`config.mk`:
```
export PLATFORM = asap7
export DESIGN_NAME = game_session_requester_flat
export DESIGN_NICKNAME = d
export VERILOG_FILES = /design/src/rtl/game_session_requester_if.sv /design/src/rtl/game_session_requester.sv /design/src/flat_wrapper.sv
export SDC_FILE = /design/constraint.sdc
export NUM_CORES = 1
export LEC_CHECK = 0
export CAP_MARGIN = 0
export CORE_ASPECT_RATIO = 0.7
export CORE_MARGIN = 2
export CORE_UTILIZATION = 65
export CORNER = BC
export DETAILED_ROUTE_END_ITERATION = 8
export DONT_BUFFER_PORTS = 1
export GPL_TIMING_DRIVEN = 0
export PLACE_DENSITY = 0.84
export SYNTH_ARGS = -nofsm -noshare
export SYNTH_HDL_FRONTEND = slang
export SYNTH_SLANG_ARGS = --single-unit
```
`constraint.sdc`:
```
# times in ps, capacitances in fF
create_clock -name clock -period 460 [get_ports clock]
set_input_delay 115 -clock clock [delete_from_list [all_inputs] [get_ports clock]]
set_output_delay 115 -clock clock [all_outputs]
set_load 10 [all_outputs]
```
`src/rtl/game_session_requester_if.sv`:
```
`default_nettype none
// ============================================================================
// Module      : game_session_requester_if
// Description : Request/acknowledge link between the game-side session
//               requester and the difficulty controller.
// Revision    : 1.0 - initial release
// ============================================================================
interface game_session_requester_if;
  logic hard;
  logic med;
  logic easy;
  logic play_hard;
  logic play_medium;
  logic play_easy;
  logic external_reset;

  modport master (
    output hard, med, easy,
    input  play_hard, play_medium, play_easy, external_reset
  );

  modport slave (
    input  hard, med, easy,
    output play_hard, play_medium, play_easy, external_reset
  );
endinterface
`default_nettype wire

```
`src/rtl/game_session_requester.sv`:
```
`default_nettype none
// ============================================================================
// Module      : game_session_requester
// Description : Holds a difficulty request line until acknowledged, then runs
//               the round countdown and reports win / loss / no-ack.
// Revision    : 1.0 - initial release
// ============================================================================
module game_session_requester #(
  parameter int TW          = 8,
  parameter int TIME_EASY   = 90,
  parameter int TIME_MED    = 60,
  parameter int TIME_HARD   = 30,
  parameter int ACK_TIMEOUT = 15
) (
  input  wire                       clock,
  input  wire                       reset,
  input  wire                       start,
  input  wire [1:0]                 select,
  input  wire                       tick,
  input  wire                       at_exit,
  game_session_requester_if.master  link,
  output logic [TW-1:0]             time_left,
  output logic                      game_won,
  output logic                      game_lost,
  output logic                      ack_error,
  output logic                      busy
);

  localparam int          c_cnt_w     = (ACK_TIMEOUT > 1) ? $clog2(ACK_TIMEOUT) : 1;
  localparam [c_cnt_w-1:0] c_ack_last = c_cnt_w'(ACK_TIMEOUT - 1);
  localparam [TW-1:0]     c_time_easy = TW'(TIME_EASY);
  localparam [TW-1:0]     c_time_med  = TW'(TIME_MED);
  localparam [TW-1:0]     c_time_hard = TW'(TIME_HARD);
  localparam [TW-1:0]     c_one       = TW'(1);

  typedef enum logic [1:0] {
    S_IDLE    = 2'd0,
    S_REQUEST = 2'd1,
    S_PLAY    = 2'd2,
    S_DONE    = 2'd3
  } state_t;

  state_t            r_state;
  logic [1:0]        r_sel;
  logic [c_cnt_w-1:0] r_ack_cnt;
  logic              r_hard, r_med, r_easy;
  logic [TW-1:0]     r_time;
  logic              r_won, r_lost, r_err, r_busy;

  logic              w_ack;
  logic [TW-1:0]     w_load;

  // Only the acknowledge that matches the latched difficulty counts.
  assign w_ack = ((r_sel == 2'b11) && link.play_hard)   ||
                 ((r_sel == 2'b10) && link.play_medium) ||
                 ((r_sel == 2'b01) && link.play_easy);

  always_comb begin
    w_load = c_time_hard;
    case (select)
      2'b01:   w_load = c_time_easy;
      2'b10:   w_load = c_time_med;
      default: w_load = c_time_hard;
    endcase
  end

  always_ff @(posedge clock or posedge reset) begin
    if (reset) begin
      r_state   <= S_IDLE;
      r_sel     <= 2'b00;
      r_ack_cnt <= '0;
      r_hard    <= 1'b0;
      r_med     <= 1'b0;
      r_easy    <= 1'b0;
      r_time    <= '0;
      r_won     <= 1'b0;
      r_lost    <= 1'b0;
      r_err     <= 1'b0;
      r_busy    <= 1'b0;
    end else begin
      case (r_state)
        S_IDLE: begin
          if (start && (select != 2'b00)) begin
            r_sel     <= select;
            r_time    <= w_load;
            r_won     <= 1'b0;
            r_lost    <= 1'b0;
            r_err     <= 1'b0;
            r_ack_cnt <= '0;
            r_hard    <= (select == 2'b11);
            r_med     <= (select == 2'b10);
            r_easy    <= (select == 2'b01);
            r_busy    <= 1'b1;
            r_state   <= S_REQUEST;
          end
        end
        S_REQUEST: begin
          if (link.external_reset) begin
            {r_hard, r_med, r_easy} <= 3'b000;
            r_busy  <= 1'b0;
            r_state <= S_IDLE;
          end else if (w_ack) begin
            r_state <= S_PLAY;
          end else if (r_ack_cnt == c_ack_last) begin
            r_err   <= 1'b1;
            {r_hard, r_med, r_easy} <= 3'b000;
            r_state <= S_DONE;
          end else begin
            r_ack_cnt <= r_ack_cnt + c_cnt_w'(1);
          end
        end
        S_PLAY: begin
          if (link.external_reset) begin
            {r_hard, r_med, r_easy} <= 3'b000;
            r_busy  <= 1'b0;
            r_state <= S_IDLE;
          end else if (!w_ack) begin
            // Controller switched away from us: silent abort.
            {r_hard, r_med, r_easy} <= 3'b000;
            r_state <= S_DONE;
          end else if (at_exit) begin
            r_won   <= 1'b1;
            {r_hard, r_med, r_easy} <= 3'b000;
            r_state <= S_DONE;
          end else if (tick) begin
            if (r_time <= c_one) begin
              r_time  <= '0;
              r_lost  <= 1'b1;
              {r_hard, r_med, r_easy} <= 3'b000;
              r_state <= S_DONE;
            end else begin
              r_time <= r_time - c_one;
            end
          end
        end
        S_DONE: begin
          if (link.external_reset) begin
            r_busy  <= 1'b0;
            r_state <= S_IDLE;
          end
        end
        default: begin
          {r_hard, r_med, r_easy} <= 3'b000;
          r_busy  <= 1'b0;
          r_state <= S_IDLE;
        end
      endcase
    end
  end

  assign link.hard = r_hard;
  assign link.med  = r_med;
  assign link.easy = r_easy;
  assign time_left = r_time;
  assign game_won  = r_won;
  assign game_lost = r_lost;
  assign ack_error = r_err;
  assign busy      = r_busy;

endmodule
`default_nettype wire

```
`src/flat_wrapper.sv`:
```
// flat-port wrapper written by rule: the top's interface ports become plain ports
module game_session_requester_flat 
#(
  parameter int TW          = 8,
  parameter int TIME_EASY   = 90,
  parameter int TIME_MED    = 60,
  parameter int TIME_HARD   = 30,
  parameter int ACK_TIMEOUT = 15
)
  (clock, reset, start, select, tick, at_exit, time_left, game_won, game_lost, ack_error, busy, link_hard, link_med, link_easy, link_play_hard, link_play_medium, link_play_easy, link_external_reset);
  game_session_requester_if link_i ();
  input  wire clock;
  input  wire reset;
  input  wire start;
  input  wire [1:0] select;
  input  wire tick;
  input  wire at_exit;
  output logic [TW-1:0] time_left;
  output logic game_won;
  output logic game_lost;
  output logic ack_error;
  output logic busy;
  output wire logic [$bits(link_i.hard)-1:0] link_hard;
  output wire logic [$bits(link_i.med)-1:0] link_med;
  output wire logic [$bits(link_i.easy)-1:0] link_easy;
  input wire logic [$bits(link_i.play_hard)-1:0] link_play_hard;
  input wire logic [$bits(link_i.play_medium)-1:0] link_play_medium;
  input wire logic [$bits(link_i.play_easy)-1:0] link_play_easy;
  input wire logic [$bits(link_i.external_reset)-1:0] link_external_reset;
  assign link_hard = link_i.hard;
  assign link_med = link_i.med;
  assign link_easy = link_i.easy;
  assign link_i.play_hard = link_play_hard;
  assign link_i.play_medium = link_play_medium;
  assign link_i.play_easy = link_play_easy;
  assign link_i.external_reset = link_external_reset;
  game_session_requester #(.TW(TW), .TIME_EASY(TIME_EASY), .TIME_MED(TIME_MED), .TIME_HARD(TIME_HARD), .ACK_TIMEOUT(ACK_TIMEOUT)) u_core (.clock(clock), .reset(reset), .start(start), .select(select), .tick(tick), .at_exit(at_exit), .link(link_i), .time_left(time_left), .game_won(game_won), .game_lost(game_lost), .ack_error(ack_error), .busy(busy));
endmodule
```
Yosys cells after proc, flatten, opt, wreduce, memory -nomap -nowiden

Cells that the tools add are included.

Register bits after elaboration: 23
Bits of input ports: 11
Logic and storage cells: 119

Add/sub/neg operators: 2
Order comparisons: 1
Equal/unequal tests: 28
Mux-type cells: 56
Reductions and logical operators: 21

Operators by type and width:

| cell                                                           | count |
|---|---|
| two-way mux 8 bit                                              | 6 |
| two-way mux 1 bit                                              | 25 |
| two-way mux 2 bit                                              | 10 |
| AND reduction 5 bit                                            | 4 |
| two-way mux 4 bit                                              | 4 |
| != test 2 bit, second input constant                           | 8 |
| one-hot mux 8 bit (2 select lines)                             | 1 |
| one-hot mux 7 bit (2 select lines)                             | 1 |
| equality test 2 bit, second input constant                     | 6 |
| AND reduction 6 bit                                            | 2 |
| != test 2 x 1 -> 1 bit, second input constant                  | 5 |
| != test 5 bit, second input constant                           | 2 |
| one-hot mux 1 bit (3 select lines)                             | 3 |
| less-or-equal comparator 8 x 1 -> 1 bit, second input constant | 1 |
| one-hot mux 1 bit (2 select lines)                             | 4 |
| one-hot mux 2 bit (4 select lines)                             | 1 |
| one-hot mux 4 bit (2 select lines)                             | 1 |
| subtractor 8 x 1 -> 8 bit, second input constant               | 1 |
| AND reduction 7 bit                                            | 1 |
| equality test 2 x 1 -> 1 bit, second input constant            | 3 |
| nonzero test 2 bit                                             | 3 |
| adder 4 x 1 -> 4 bit, second input constant                    | 1 |
| equality test 4 bit, second input constant                     | 1 |
| logical AND 1 bit                                              | 4 |
| other kinds (8)                                                | 10 |

Logic depth before layout (Yosys ltp)

Gate-level depths: netlist of the first run.

Depth after elaboration: 7
Gate-level depth with buffers: 8
Mapped depth without buffers: 6

Least setup slack after synthesis of the first run

OpenSTA, ideal clock, no wires.

Path kind: input to register
Start: input link_play_medium
End: register u_core.r_time[5], in the netlist u_core.time_left[5]
Arrival: 247.2 ps
Required time: 445.2 ps
Setup slack: 198.0 ps
Cell stages on the path: 7
Buffers on the path: 1
Cells stage by stage: NAND2x1 > OA211x2 > OR4x2 > AOI22x1 > BUFx6f > AND3x1 > AO21x1

Longest elaborated chain between the ends: 5

RTL lines:

| element                          | line                          | source |
|---|---|---|
| start: declaration               | flat_wrapper.sv:27            | `input wire logic [$bits(link_i.play_medium)-1:0] link_play_medium;` |
| logical AND 1 bit                | game_session_requester.sv:55  | `((r_sel == 2'b10) && link.play_medium) \|\|` |
| logical OR 1 bit                 | game_session_requester.sv:54  | `assign w_ack = ((r_sel == 2'b11) && link.play_hard) \|\|` |
| logical OR 1 bit                 | game_session_requester.sv:55  |  |
| != test 2 x 1 -> 1 bit (no line) | n/a                           |  |
| AND reduction 6 bit (no line)    | n/a                           |  |
| end signal: assignment           | game_session_requester.sv:85  | `r_time <= w_load;` |
| end signal: assignment           | game_session_requester.sv:132 | `r_time <= r_time - c_one;` |
| end: declaration                 | game_session_requester.sv:47  | `logic [TW-1:0] r_time;` |

Every way passes these cells.
A chain may end at the register's enable or synchronous reset.

Worst setup path after layout of the first run

Start: register u_core.r_time[1], in the netlist u_core.time_left[1]
End: output time_left[1]

RTL lines:

| element          | line               | source |
|---|---|---|
| end: declaration | flat_wrapper.sv:18 | `output logic [TW-1:0] time_left;` |

No word-level cell between the ends.

==> implementation parameters, run 1 <==
Parameter                              Value

Floorplan
  Full die area    94.1 um^2
  Cell Rows    16
  Number of primary I/O pins    26
  Die boundary width    10.8 um
  Effective utilization at floorplan    72.1%
  Core region area    28.9 um^2
  Chip height    8.74 um

Timing
  Setup repair after global routing missed its margin    false
  Transition at the pin with the smallest max-transition slack    139 ps
  Headroom to the max-slew limit    56.7%
  Sum Neg Setup Slack    0 ps
  Period utilization    55.7%
  Max Freq    3900 MHz
  Shortest period the worst path allows    256 ps
  Setup violators final    0
  Number of endpoints with negative hold slack in the final report    0
  Setup WS post-layout    204 ps
  Final Slew Violations    0
  Worst-case clock skew    3.56 ps

Logic synthesis
  Main combinational cell family by area after synthesis    compound AO/OA/AOI/OAI gates
  Area fraction in compound gates after synthesis    30.1%
  Average instance area after synthesis    0.132 um^2
  Post-synthesis cell area    20.8 um^2
  Share of synthesized area occupied by flip-flops and latches    41.8%
  Number of instances in the synthesized netlist    158
  Adder-Cell Fraction of Synth Area    0%
  Post-synthesis xor/xnor area fraction    0.769%
  Number of storage elements in the synthesis netlist    23
  Post-synthesis share of cell area spent on and, or, nand and nor gates    18.9%
  Fraction of synthesis flops using an asynchronous set or reset pin    100%
  Yosys warns    1
  Distinct cell type count after synthesis    35
  Leading register cell type out of synthesis    DFFASRHQNx1

Worst setup path
  Reg-to-Reg Start    u_core.r_sel[0]
  Sequence of cells on the critical path    INVx1
  Buffering stage count on the worst path with inverters included    1
  Setup crit start kind    register
  Top cell family by delay on the critical path    flip-flops
  Arrival time of the worst setup path    141 ps
  Critical Path End Type    output port
  Startpoint of the most critical setup path    u_core.time_left[1]
  Maximum fanout encountered on the critical timing path    6
  Data required, critical path    345 ps
  CP max stage delay    62 ps
  Worst setup path category    register to output port
  Slowest cell on the critical path    DFFASRHQNx1

Placed design
  Minimum setup slack after placement    190 ps
  Final Wtd Congestion    0.543
  DP Wirelength    334 um
  Input/output buffers    0

Drt
  Sum of M3 wire segment lengths after detailed routing    177 um
  Via-to-Cell Ratio    7.08
  Post-detailed-routing wire length    412 um
  Post-detailed-route DRC marker count    0
  Antenna Nets Post-Route    0
  M4 wirelength from detailed routing    72 um
  Routed wire per std cell    1.91 um
  Number of iterations in the first detailed-routing pass    4
  Starting DRC count in detailed routing    26
  Wl on M2    145 um
  Total via count after detailed routing    1530

Clock network
  Htree depth    1
  Post-CTS Setup Repair Bufs    0
  Inserted Clock Buffers    3
  TritonCTS clock tree    built
  Cts-stage hold buffer count    0
  Clock Pin Slew Worst Setup and Hold Paths    26 ps
  Resized Gates After CTS    0
  Sinks on the clock net    23
  Max clock buf depth    2
  Worst-Skew Late Latency    35 ps
  Root buffer cell    BUFx2

Global route
  Overall overflow remaining after global route    0
  Via count of the first global-routing pass    1374
  Maximum number of pins on one net before global-route repair    24
  Global-route wire length before repair    677 um
  Global router's overall resource usage    5.63%

Final layout
  Filler cell count    149
  Final net count    196
  Count of antenna diodes in the layout    0
  Commonest non-fill, non-tap cells in the layout    28 x INVx1, 23 x DFFASRHQNx1, 23 x TIEHIx1, 18 x AO21x1, 15 x OA21x2
  Commonest non-fill, non-tap cell in the layout    INVx1
  Signed area change from the synthesized netlist to the final layout    10.5%
  Sequential cell area    8.72 um^2
  Multi-input gate area in the final layout    10.4 um^2
  Share of post-route cells with drive strength above 1    23.4%

Power
  Internal power summed over all cells    219 uW
  Pwr dens    19600 mW/mm^2
  Clock share of power    7.3%
  Part of the total power dissipated in sequential elements    32.6%
  Leakage dissipation    0.0106 uW
  Comb power frac    60.1%
  Net switching power    231 uW
  Peak supply drop    4180 uV
  Fraction of power spent switching nets    51.3%

Min path
  Class of the tightest hold or removal check    register to register
  Worst hold start    u_core.time_left[7]

Job
  Number of max-cap violations    0

Status
  Outcome    finished, final reports clean
[sequential cells by signal (all words and copies together) (netlist names)]
name / flops
u_core.game_won: 1
u_core.link.easy: 1
u_core.time_left: 8
u_core.r_ack_cnt: 4
u_core.r_sel: 2
u_core.link.hard: 1
u_core.r_state: 2
u_core.game_lost: 1
u_core.ack_error: 1
u_core.busy: 1
u_core.link.med: 1
[logic make-up after synthesis]
kind of cell           after synthesis
AO/OA/AOI/OAI                       58
buffers and inverters               33
AND/OR/NAND/NOR                     42
other                                1
XOR/XNOR                             1
flip-flops                          23
[through the flow]
stage	instances	power (uW)	utilization (%)	area [um^2]	hold WS, ps
detailed placement	212	419	78.6	22.7	38.3
global placement	212	414	78.6	22.7	38.5
finish	216	450	79.6	23.0	39.9
CTS	216	451	79.6	23.0	39.5
floorplan	180	396	-	21.8	37.3
global route	216	466	79.6	23.0	40.6
[metal layers]
layer	global-route usage, %	vias up	share of wire [%]
M1	-	570	-
M2	13.5	802	35
M3	9.87	138	43
M4	2.79	20	17
M5	1.63	0	3.9
M6	0	0	0
M7	0	-	0
[cells in the mapped netlist, types with 2 or more instances]
library cell | instances | share of area, %
NAND2x1 | 11 | 4.6
DFFASRHQNx1 | 23 | 42
OA211x2 | 2 | 1.1
OAI21x1 | 6 | 3.4
OAI22x1 | 3 | 2.1
AND2x2 | 7 | 2.9
AND3x1 | 8 | 3.4
NOR2x1 | 3 | 1.3
AO21x1 | 18 | 7.6
AOI21x1 | 6 | 3.4
OR3x1 | 3 | 1.3
OA21x2 | 15 | 7.3
INVx1 | 28 | 5.9
AND4x1 | 4 | 2.0
[power by group through the flow]
stage                     logic (uW)  registers [uW]  clock network (uW)
final                            271             147                32.7
after global routing             281             149                35.8
after CTS                        271             146                33.3
after detailed placement         271             148                   0
after global placement           266             147                   0
after floorplan                  252             144                   0
[final cells by class]
class / count / area share [%]
flip-flops and latches: 23 / 37.8
tie cells: 23 / 4.37
clock buffers: 4 / 1.27
inverters: 29 / 5.63
plain buffers: 4 / 1.84
well taps: 32 / 4.05
multi-input cells: 101 / 45.0
[final timing paths]
path | end | slack [ps] | depth (start not counted)
max in group asynchronous | u_core.time_left[6] | 338 | 1
worst min register to register | u_core.time_left[7] | 40 | 1
worst max register to register | u_core.time_left[5] | 247 | 7
worst min-delay path | u_core.time_left[7] | 40 | 1
worst max-delay path | time_left[1] | 204 | 1
min in group asynchronous | u_core.game_won | 96 | 1
Power figures use the tool's default switching activity.
==> run 2: changes to the inputs <==
--- a/config.mk
+++ b/config.mk
@@ -8,12 +8,12 @@
 export CAP_MARGIN = 0
 export CORE_ASPECT_RATIO = 0.7
 export CORE_MARGIN = 2
-export CORE_UTILIZATION = 65
+export CORE_UTILIZATION = 56
 export CORNER = BC
 export DETAILED_ROUTE_END_ITERATION = 8
 export DONT_BUFFER_PORTS = 1
 export GPL_TIMING_DRIVEN = 0
-export PLACE_DENSITY = 0.84
+export PLACE_DENSITY = 0.77
 export SYNTH_ARGS = -nofsm -noshare
 export SYNTH_HDL_FRONTEND = slang
 export SYNTH_SLANG_ARGS = --single-unit
==> constraint.sdc (replaced) <==
# times in ps, capacitances in fF
create_clock -name clock -period 222 [get_ports clock]
set_input_delay 55.5 -clock clock [delete_from_list [all_inputs] [get_ports clock]]
set_output_delay 55.5 -clock clock [all_outputs]
set_load 10 [all_outputs]
==> run 2 against run 1 <==
Compared with the run above:
- flip-flop and latch count is the same
- sequential power up 110%
- first-iteration DRC count rose by 42%
- core utilization is 14 points lower
- worst hold slack got worse by 29 ps
- critical path type is now register to register
- critical endpoint is now u_core.time_left[5]
- largest cell class unchanged
- largest power group unchanged
==> implementation parameters, run 2 (synthesized netlist as in run 1, its figures left out) <==
Parameter                              Value

Timing
  Sum Neg Setup Slack    0 ps (unchanged)
  Setup violators final    0 (unchanged)
  Worst-case clock skew    3.99 ps (+0.424 ps)
  Transition at the pin with the smallest max-transition slack    141 ps (+1.84 ps)
  Hold slack final    10.8 ps (-29.1 ps)
  Max Freq    4710 MHz
  Number of endpoints with negative hold slack in the final report    0 (unchanged)
  Final Slew Violations    0 (unchanged)
  Setup repair after global routing missed its margin    false
  Period utilization    95.6%
  Shortest period the worst path allows    212 ps
  Headroom to the max-slew limit    56.1% (-0.57 points)

Drt
  Routed wire per std cell    1.94 um (+1.8%)
  Via-to-Cell Ratio    7.12 (+0.49%)
  Post-detailed-route DRC marker count    0 (unchanged)
  Total via count after detailed routing    1566 (+2.4%)
  Number of iterations in the first detailed-routing pass    3 (-1)
  Starting DRC count in detailed routing    37 (+42%)
  Antenna Nets Post-Route    0 (unchanged)
  Post-detailed-routing wire length    427 um (+3.6%)

Clock network
  Resized Gates After CTS    0 (unchanged)
  Htree depth    1 (unchanged)
  Inserted Clock Buffers    3 (unchanged)
  Cts-stage hold buffer count    0 (unchanged)
  Root buffer cell    BUFx2
  Worst-Skew Late Latency    36 ps (about the same)
  Max clock buf depth    2 (unchanged)
  Post-CTS Setup Repair Bufs    0 (unchanged)
  Sinks on the clock net    23 (unchanged)
  TritonCTS clock tree    built
  Clock Pin Slew Worst Setup and Hold Paths    26 ps (about the same)

Final layout
  Signed area change from the synthesized netlist to the final layout    11.1%
  Commonest non-fill, non-tap cells in the layout    28 x INVx1, 23 x DFFASRHQNx1, 23 x TIEHIx1, 18 x AO21x1, 15 x OA21x2
  Commonest non-fill, non-tap cell in the layout    INVx1
  Count of antenna diodes in the layout    0 (unchanged)
  Max reg flops    8 (unchanged)
  Final net count    196 (unchanged)
  Share of post-route cells with drive strength above 1    23.4% (unchanged)
  Utilization after layout    65.8% (-14 points)
  Design area    23.2 um^2 (+0.51%)

Global route
  Via count of the first global-routing pass    1414 (+2.9%)
  Global-route wire length before repair    698 um (+3.1%)
  Global router's overall resource usage    5.29% (-0.34 points)
  Overall overflow remaining after global route    0 (unchanged)
  Maximum number of pins on one net before global-route repair    24 (unchanged)

Worst setup path
  Data required, critical path    247 ps (-98 ps)
  Maximum fanout encountered on the critical timing path    10 (+4)
  Worst Reg-to-Reg Cells    7 (unchanged)
  Critical Path End Type    register
  Worst setup path category    register to register
  Arrival time of the worst setup path    237 ps (+95 ps)
  Setup crit start kind    register

Placed design
  Cell area reported after detailed placement    22.9 um^2 (+0.51%)
  Input/output buffers    0 (unchanged)
  DP Wirelength    335 um (+0.18%)
  Final Wtd Congestion    0.530 (-2.4%)

Min path
  Class of the tightest hold or removal check    input pin to register
  Worst hold path depth    1 (unchanged)

Power
  Peak supply drop    8850 uV (+110%)
  Pwr dens    40400 mW/mm^2 (+110%)
  Leakage dissipation    0.0106 uW (unchanged)

Status
  Outcome    finished, final reports clean

Floorplan
  Number of primary I/O pins    26 (unchanged)
  Core region area    35.2 um^2 (+22%)
  Die boundary width    11.3 um (+4.9%)
  Effective utilization at floorplan    59.3% (-13 points)
  Chip height    9.10 um (+4.2%)
  Cell Rows    18 (+2)
  Full die area    103 um^2 (+9.2%)

Job
  Number of max-cap violations    0 (unchanged)
-- run 2: cell counts in the layout (fill, tap and decap cells not counted) --
Identical to the previous run, type by type.
-- run 2: power breakdown --
part           internal, uW  switching [uW]
clock                  24.2            45.3
combinational           201             359
sequential              229            75.6
-- run 2: routing by layer --
metal	wire (um)	track usage (%)	vias to the layer above
M7	0	0	-
M6	0	0	0
M5	13	1.14	0
M4	67	3.28	15
M3	192	9.17	123
M2	154	12.4	858
M1	-	-	570
-- run 2: path summary, 6_finish.rpt --
| kind | start | slack [ps] | end |
|---|---|---|---|
| max | u_core.r_sel[0] | 10 | u_core.time_left[5] |
| min | select[0] | 11 | u_core.link.med |
| min reg2reg | u_core.busy | 40 | u_core.busy |
| min in group asynchronous | reset | 37 | u_core.link.med |
| max in group asynchronous | reset | 160 | u_core.time_left[1] |
| max reg2reg | u_core.r_sel[0] | 10 | u_core.time_left[5] |
-- run 2: final cells by class --
class                   instances  area [um^2]
clock buffers                   4        0.292
plain buffers                   4        0.423
tie cells                      23         1.01
well taps                      36         1.05
flip-flops and latches         23         8.72
multi-input cells             101         10.4
fillers                       217         12.0
inverters                      29         1.30
-- run 2: per-stage QoR --
step                setup slack [ps]  std cells  power (uW)
global placement                12.5        216         860
global route                    3.19        220         966
CTS                             11.8        220         936
finish                          9.83        220         934
detailed placement              11.1        216         868
floorplan                       19.5        180         820
-- run 2: critical path, cell delays in order, from the launching register on --
cell,delay [ps]
DFFASRHQNx1,55
NAND2x1,8
OA211x2,33
OR4x2,37
AOI22x1,15
BUFx6f,19
AND3x1,19
AO21x1,12
==> run 3: changes to the inputs <==
--- a/config.mk
+++ b/config.mk
@@ -10,6 +10,8 @@
 export CORE_MARGIN = 2
 export CORE_UTILIZATION = 56
 export CORNER = BC
+export CTS_BUF_LIST = BUFx4_ASAP7_75t_R BUFx8_ASAP7_75t_R BUFx16f_ASAP7_75t_R
+export CTS_CLUSTER_DIAMETER = 40
 export DETAILED_ROUTE_END_ITERATION = 8
 export DONT_BUFFER_PORTS = 1
 export GPL_TIMING_DRIVEN = 0
==> run 3 against run 2 <==
Compared with the run above:
- clock-buffer cell count unchanged
- routed wire length increased by 0.94%
- combinational power about the same
- sequential power about the same
- final area increased by 0.50%
- highest routed layer unchanged
==> implementation parameters, run 3 (synthesized netlist as in run 1, its figures left out) <==
Parameter                              Value

Final layout
  Final net count    196 (unchanged)
  Count of antenna diodes in the layout    0 (unchanged)
  Utilization after layout    66.2% (+0.33 points)
  Share of post-route cells with drive strength above 1    23.4% (unchanged)
  Commonest non-fill, non-tap cells in the layout    28 x INVx1, 23 x DFFASRHQNx1, 23 x TIEHIx1, 18 x AO21x1, 15 x OA21x2
  Multi-input gate area in the final layout    10.4 um^2 (unchanged)
  Commonest non-fill, non-tap cell in the layout    INVx1
  Sequential cell area    8.72 um^2 (unchanged)
  Max reg flops    8 (unchanged)
  Filler cell count    216 (-0.46%)
  Signed area change from the synthesized netlist to the final layout    11.6%

Min path
  Terminating pin of the worst hold path    u_core.link.med
  Class of the tightest hold or removal check    input pin to register
  Worst hold start    select[0]
  Worst hold path depth    1 (unchanged)

Floorplan
  Effective utilization at floorplan    59.3% (unchanged)
  Full die area    103 um^2 (unchanged)
  Cell Rows    18 (unchanged)
  Core region area    35.2 um^2 (unchanged)
  Number of primary I/O pins    26 (unchanged)
  Chip height    9.10 um (unchanged)
  Die boundary width    11.3 um (unchanged)

Clock network
  Clock Pin Slew Worst Setup and Hold Paths    18 ps (-9 ps)
  Inserted Clock Buffers    3 (unchanged)
  Post-CTS Setup Repair Bufs    0 (unchanged)
  Htree depth    1 (unchanged)
  TritonCTS clock tree    built
  Max clock buf depth    2 (unchanged)
  Resized Gates After CTS    0 (unchanged)
  Root buffer cell    BUFx4
  Worst-Skew Late Latency    40 ps (+5 ps)
  Sinks on the clock net    23 (unchanged)
  Cts-stage hold buffer count    0 (unchanged)

Status
  Outcome    finished, final reports clean

Worst setup path
  Capturing point of the worst reg2reg path    u_core.time_left[5]
  Critical Path End Type    register
  Worst R2R Setup Slack    10 ps (about the same)
  Arrival time of the worst setup path    240 ps (+3 ps)
  Data required, critical path    250 ps (+3 ps)
  Reg-to-Reg Start    u_core.r_sel[0]
  Maximum fanout encountered on the critical timing path    10 (unchanged)
  Setup crit start kind    register
  Worst Reg-to-Reg Cells    7 (unchanged)
  Worst setup path category    register to register

Drt
  Total via count after detailed routing    1605 (+2.5%)
  Via-to-Cell Ratio    7.30 (+2.5%)
  Antenna Nets Post-Route    0 (unchanged)
  Routed wire per std cell    1.96 um (+0.94%)
  Number of iterations in the first detailed-routing pass    2 (-1)
  Post-detailed-routing wire length    431 um (+0.94%)
  Post-detailed-route DRC marker count    0 (unchanged)
  Starting DRC count in detailed routing    47 (+27%)

Power
  Internal power summed over all cells    474 uW (+4.3%)
  Comb power frac    58.7% (-1.3 points)
  Leakage dissipation    0.0107 uW (+1.2%)
  Peak supply drop    9470 uV (+7.1%)
  Pwr dens    41000 mW/mm^2 (+1.7%)
  Net switching power    481 uW (+0.17%)
  Final Power    955 uW (+2.2%)
  Clock share of power    9.3% (+1.9 points)
  Fraction of power spent switching nets    50.3% (-1.0 points)
  Part of the total power dissipated in sequential elements    32.0% (-0.6 points)

Timing
  Shortest period the worst path allows    212 ps (-0.372 ps)
  Number of endpoints with negative hold slack in the final report    0 (unchanged)
  Worst-case clock skew    3.30 ps (-0.690 ps)
  Headroom to the max-slew limit    55.7% (-0.37 points)
  Max Freq    4720 MHz (+0.18%)
  Setup violators final    0 (unchanged)
  Transition at the pin with the smallest max-transition slack    142 ps (+1.17 ps)
  Sum Neg Setup Slack    0 ps (unchanged)
  Setup repair after global routing missed its margin    false
  Period utilization    95.4% (-0.17 points)
  Final Slew Violations    0 (unchanged)
  Hold slack final    7.69 ps (-3.09 ps)

Global route
  Via count of the first global-routing pass    1411 (-0.21%)
  Global-route wire length before repair    699 um (+0.14%)
  Global routing usage on M4    3.24% (-0.039 points)
  M2 Usage GRT    12.2% (-0.18 points)
  Maximum number of pins on one net before global-route repair    24 (unchanged)
  Overall overflow remaining after global route    0 (unchanged)
  Most Crowded Layer GR    M2
  GR Util M3    9.58% (+0.41 points)
  Global router's overall resource usage    5.31% (+0.014 points)

Placed design
  Input/output buffers    0 (unchanged)
  Final Wtd Congestion    0.530 (unchanged)
  DP Wirelength    335 um (unchanged)

Job
  Number of max-cap violations    0 (unchanged)
run 3: changes by cell type in the layout (fill, tap and decap cells not counted):
cell   previous run  this run
BUFx2             5         1
BUFx4             0         4
run 3: through the flow:
step                area, um^2  std cells  setup slack, ps
finish                    23.3        220             10.2
global route              23.3        220             6.35
CTS                       23.3        220             12.7
detailed placement        22.9        216             11.1
global placement          22.9        216             12.5
floorplan                 21.8        180             19.5
run 3: layout make-up:
class	instances	area share [%]
Buffer	4	1.82
Inverter	29	5.58
Tie cell	23	4.32
Clock buffer	4	1.75
Multi-Input combinational cell	101	44.5
Sequential cell	23	37.5
Tap cell	36	4.51
run 3: per-layer routing:
metal	share of wire, %	wire [um]	up-vias
M5	3.0	13	0
M3	45	192	142
M7	0	0	-
M2	36	156	877
M4	16	69	16
M6	0	0	0
M1	-	-	570
run 3: worst max-delay path by stage:
| stage | startpoint | end | cells after the start |
|---|---|---|---|
| after detailed placement | link_play_medium | u_core.time_left[5] | 7 |
| after global placement | link_play_medium | u_core.time_left[5] | 7 |
| final | u_core.r_sel[0] | u_core.time_left[5] | 7 |
| after CTS | u_core.r_sel[0] | u_core.time_left[5] | 7 |
| after global routing | u_core.r_state[1] | u_core.time_left[5] | 8 |
| after floorplan | link_play_medium | u_core.time_left[5] | 7 |
run 3: critical path, stage by stage, from the launching register on:
cell and delay (ps):
DFFASRHQNx1 53, NAND2x1 8, OA211x2 33, OR4x2 37, AOI22x1 15, BUFx6f 19
AND3x1 19, AO21x1 12
run 3: power groups by stage:
stage,clock network [uW],logic (uW),registers (uW)
CTS,89.6,562,305
finish,88.7,561,305
global placement,0,554,306
floorplan,0,522,298
global route,94.4,581,310
detailed placement,0,560,308
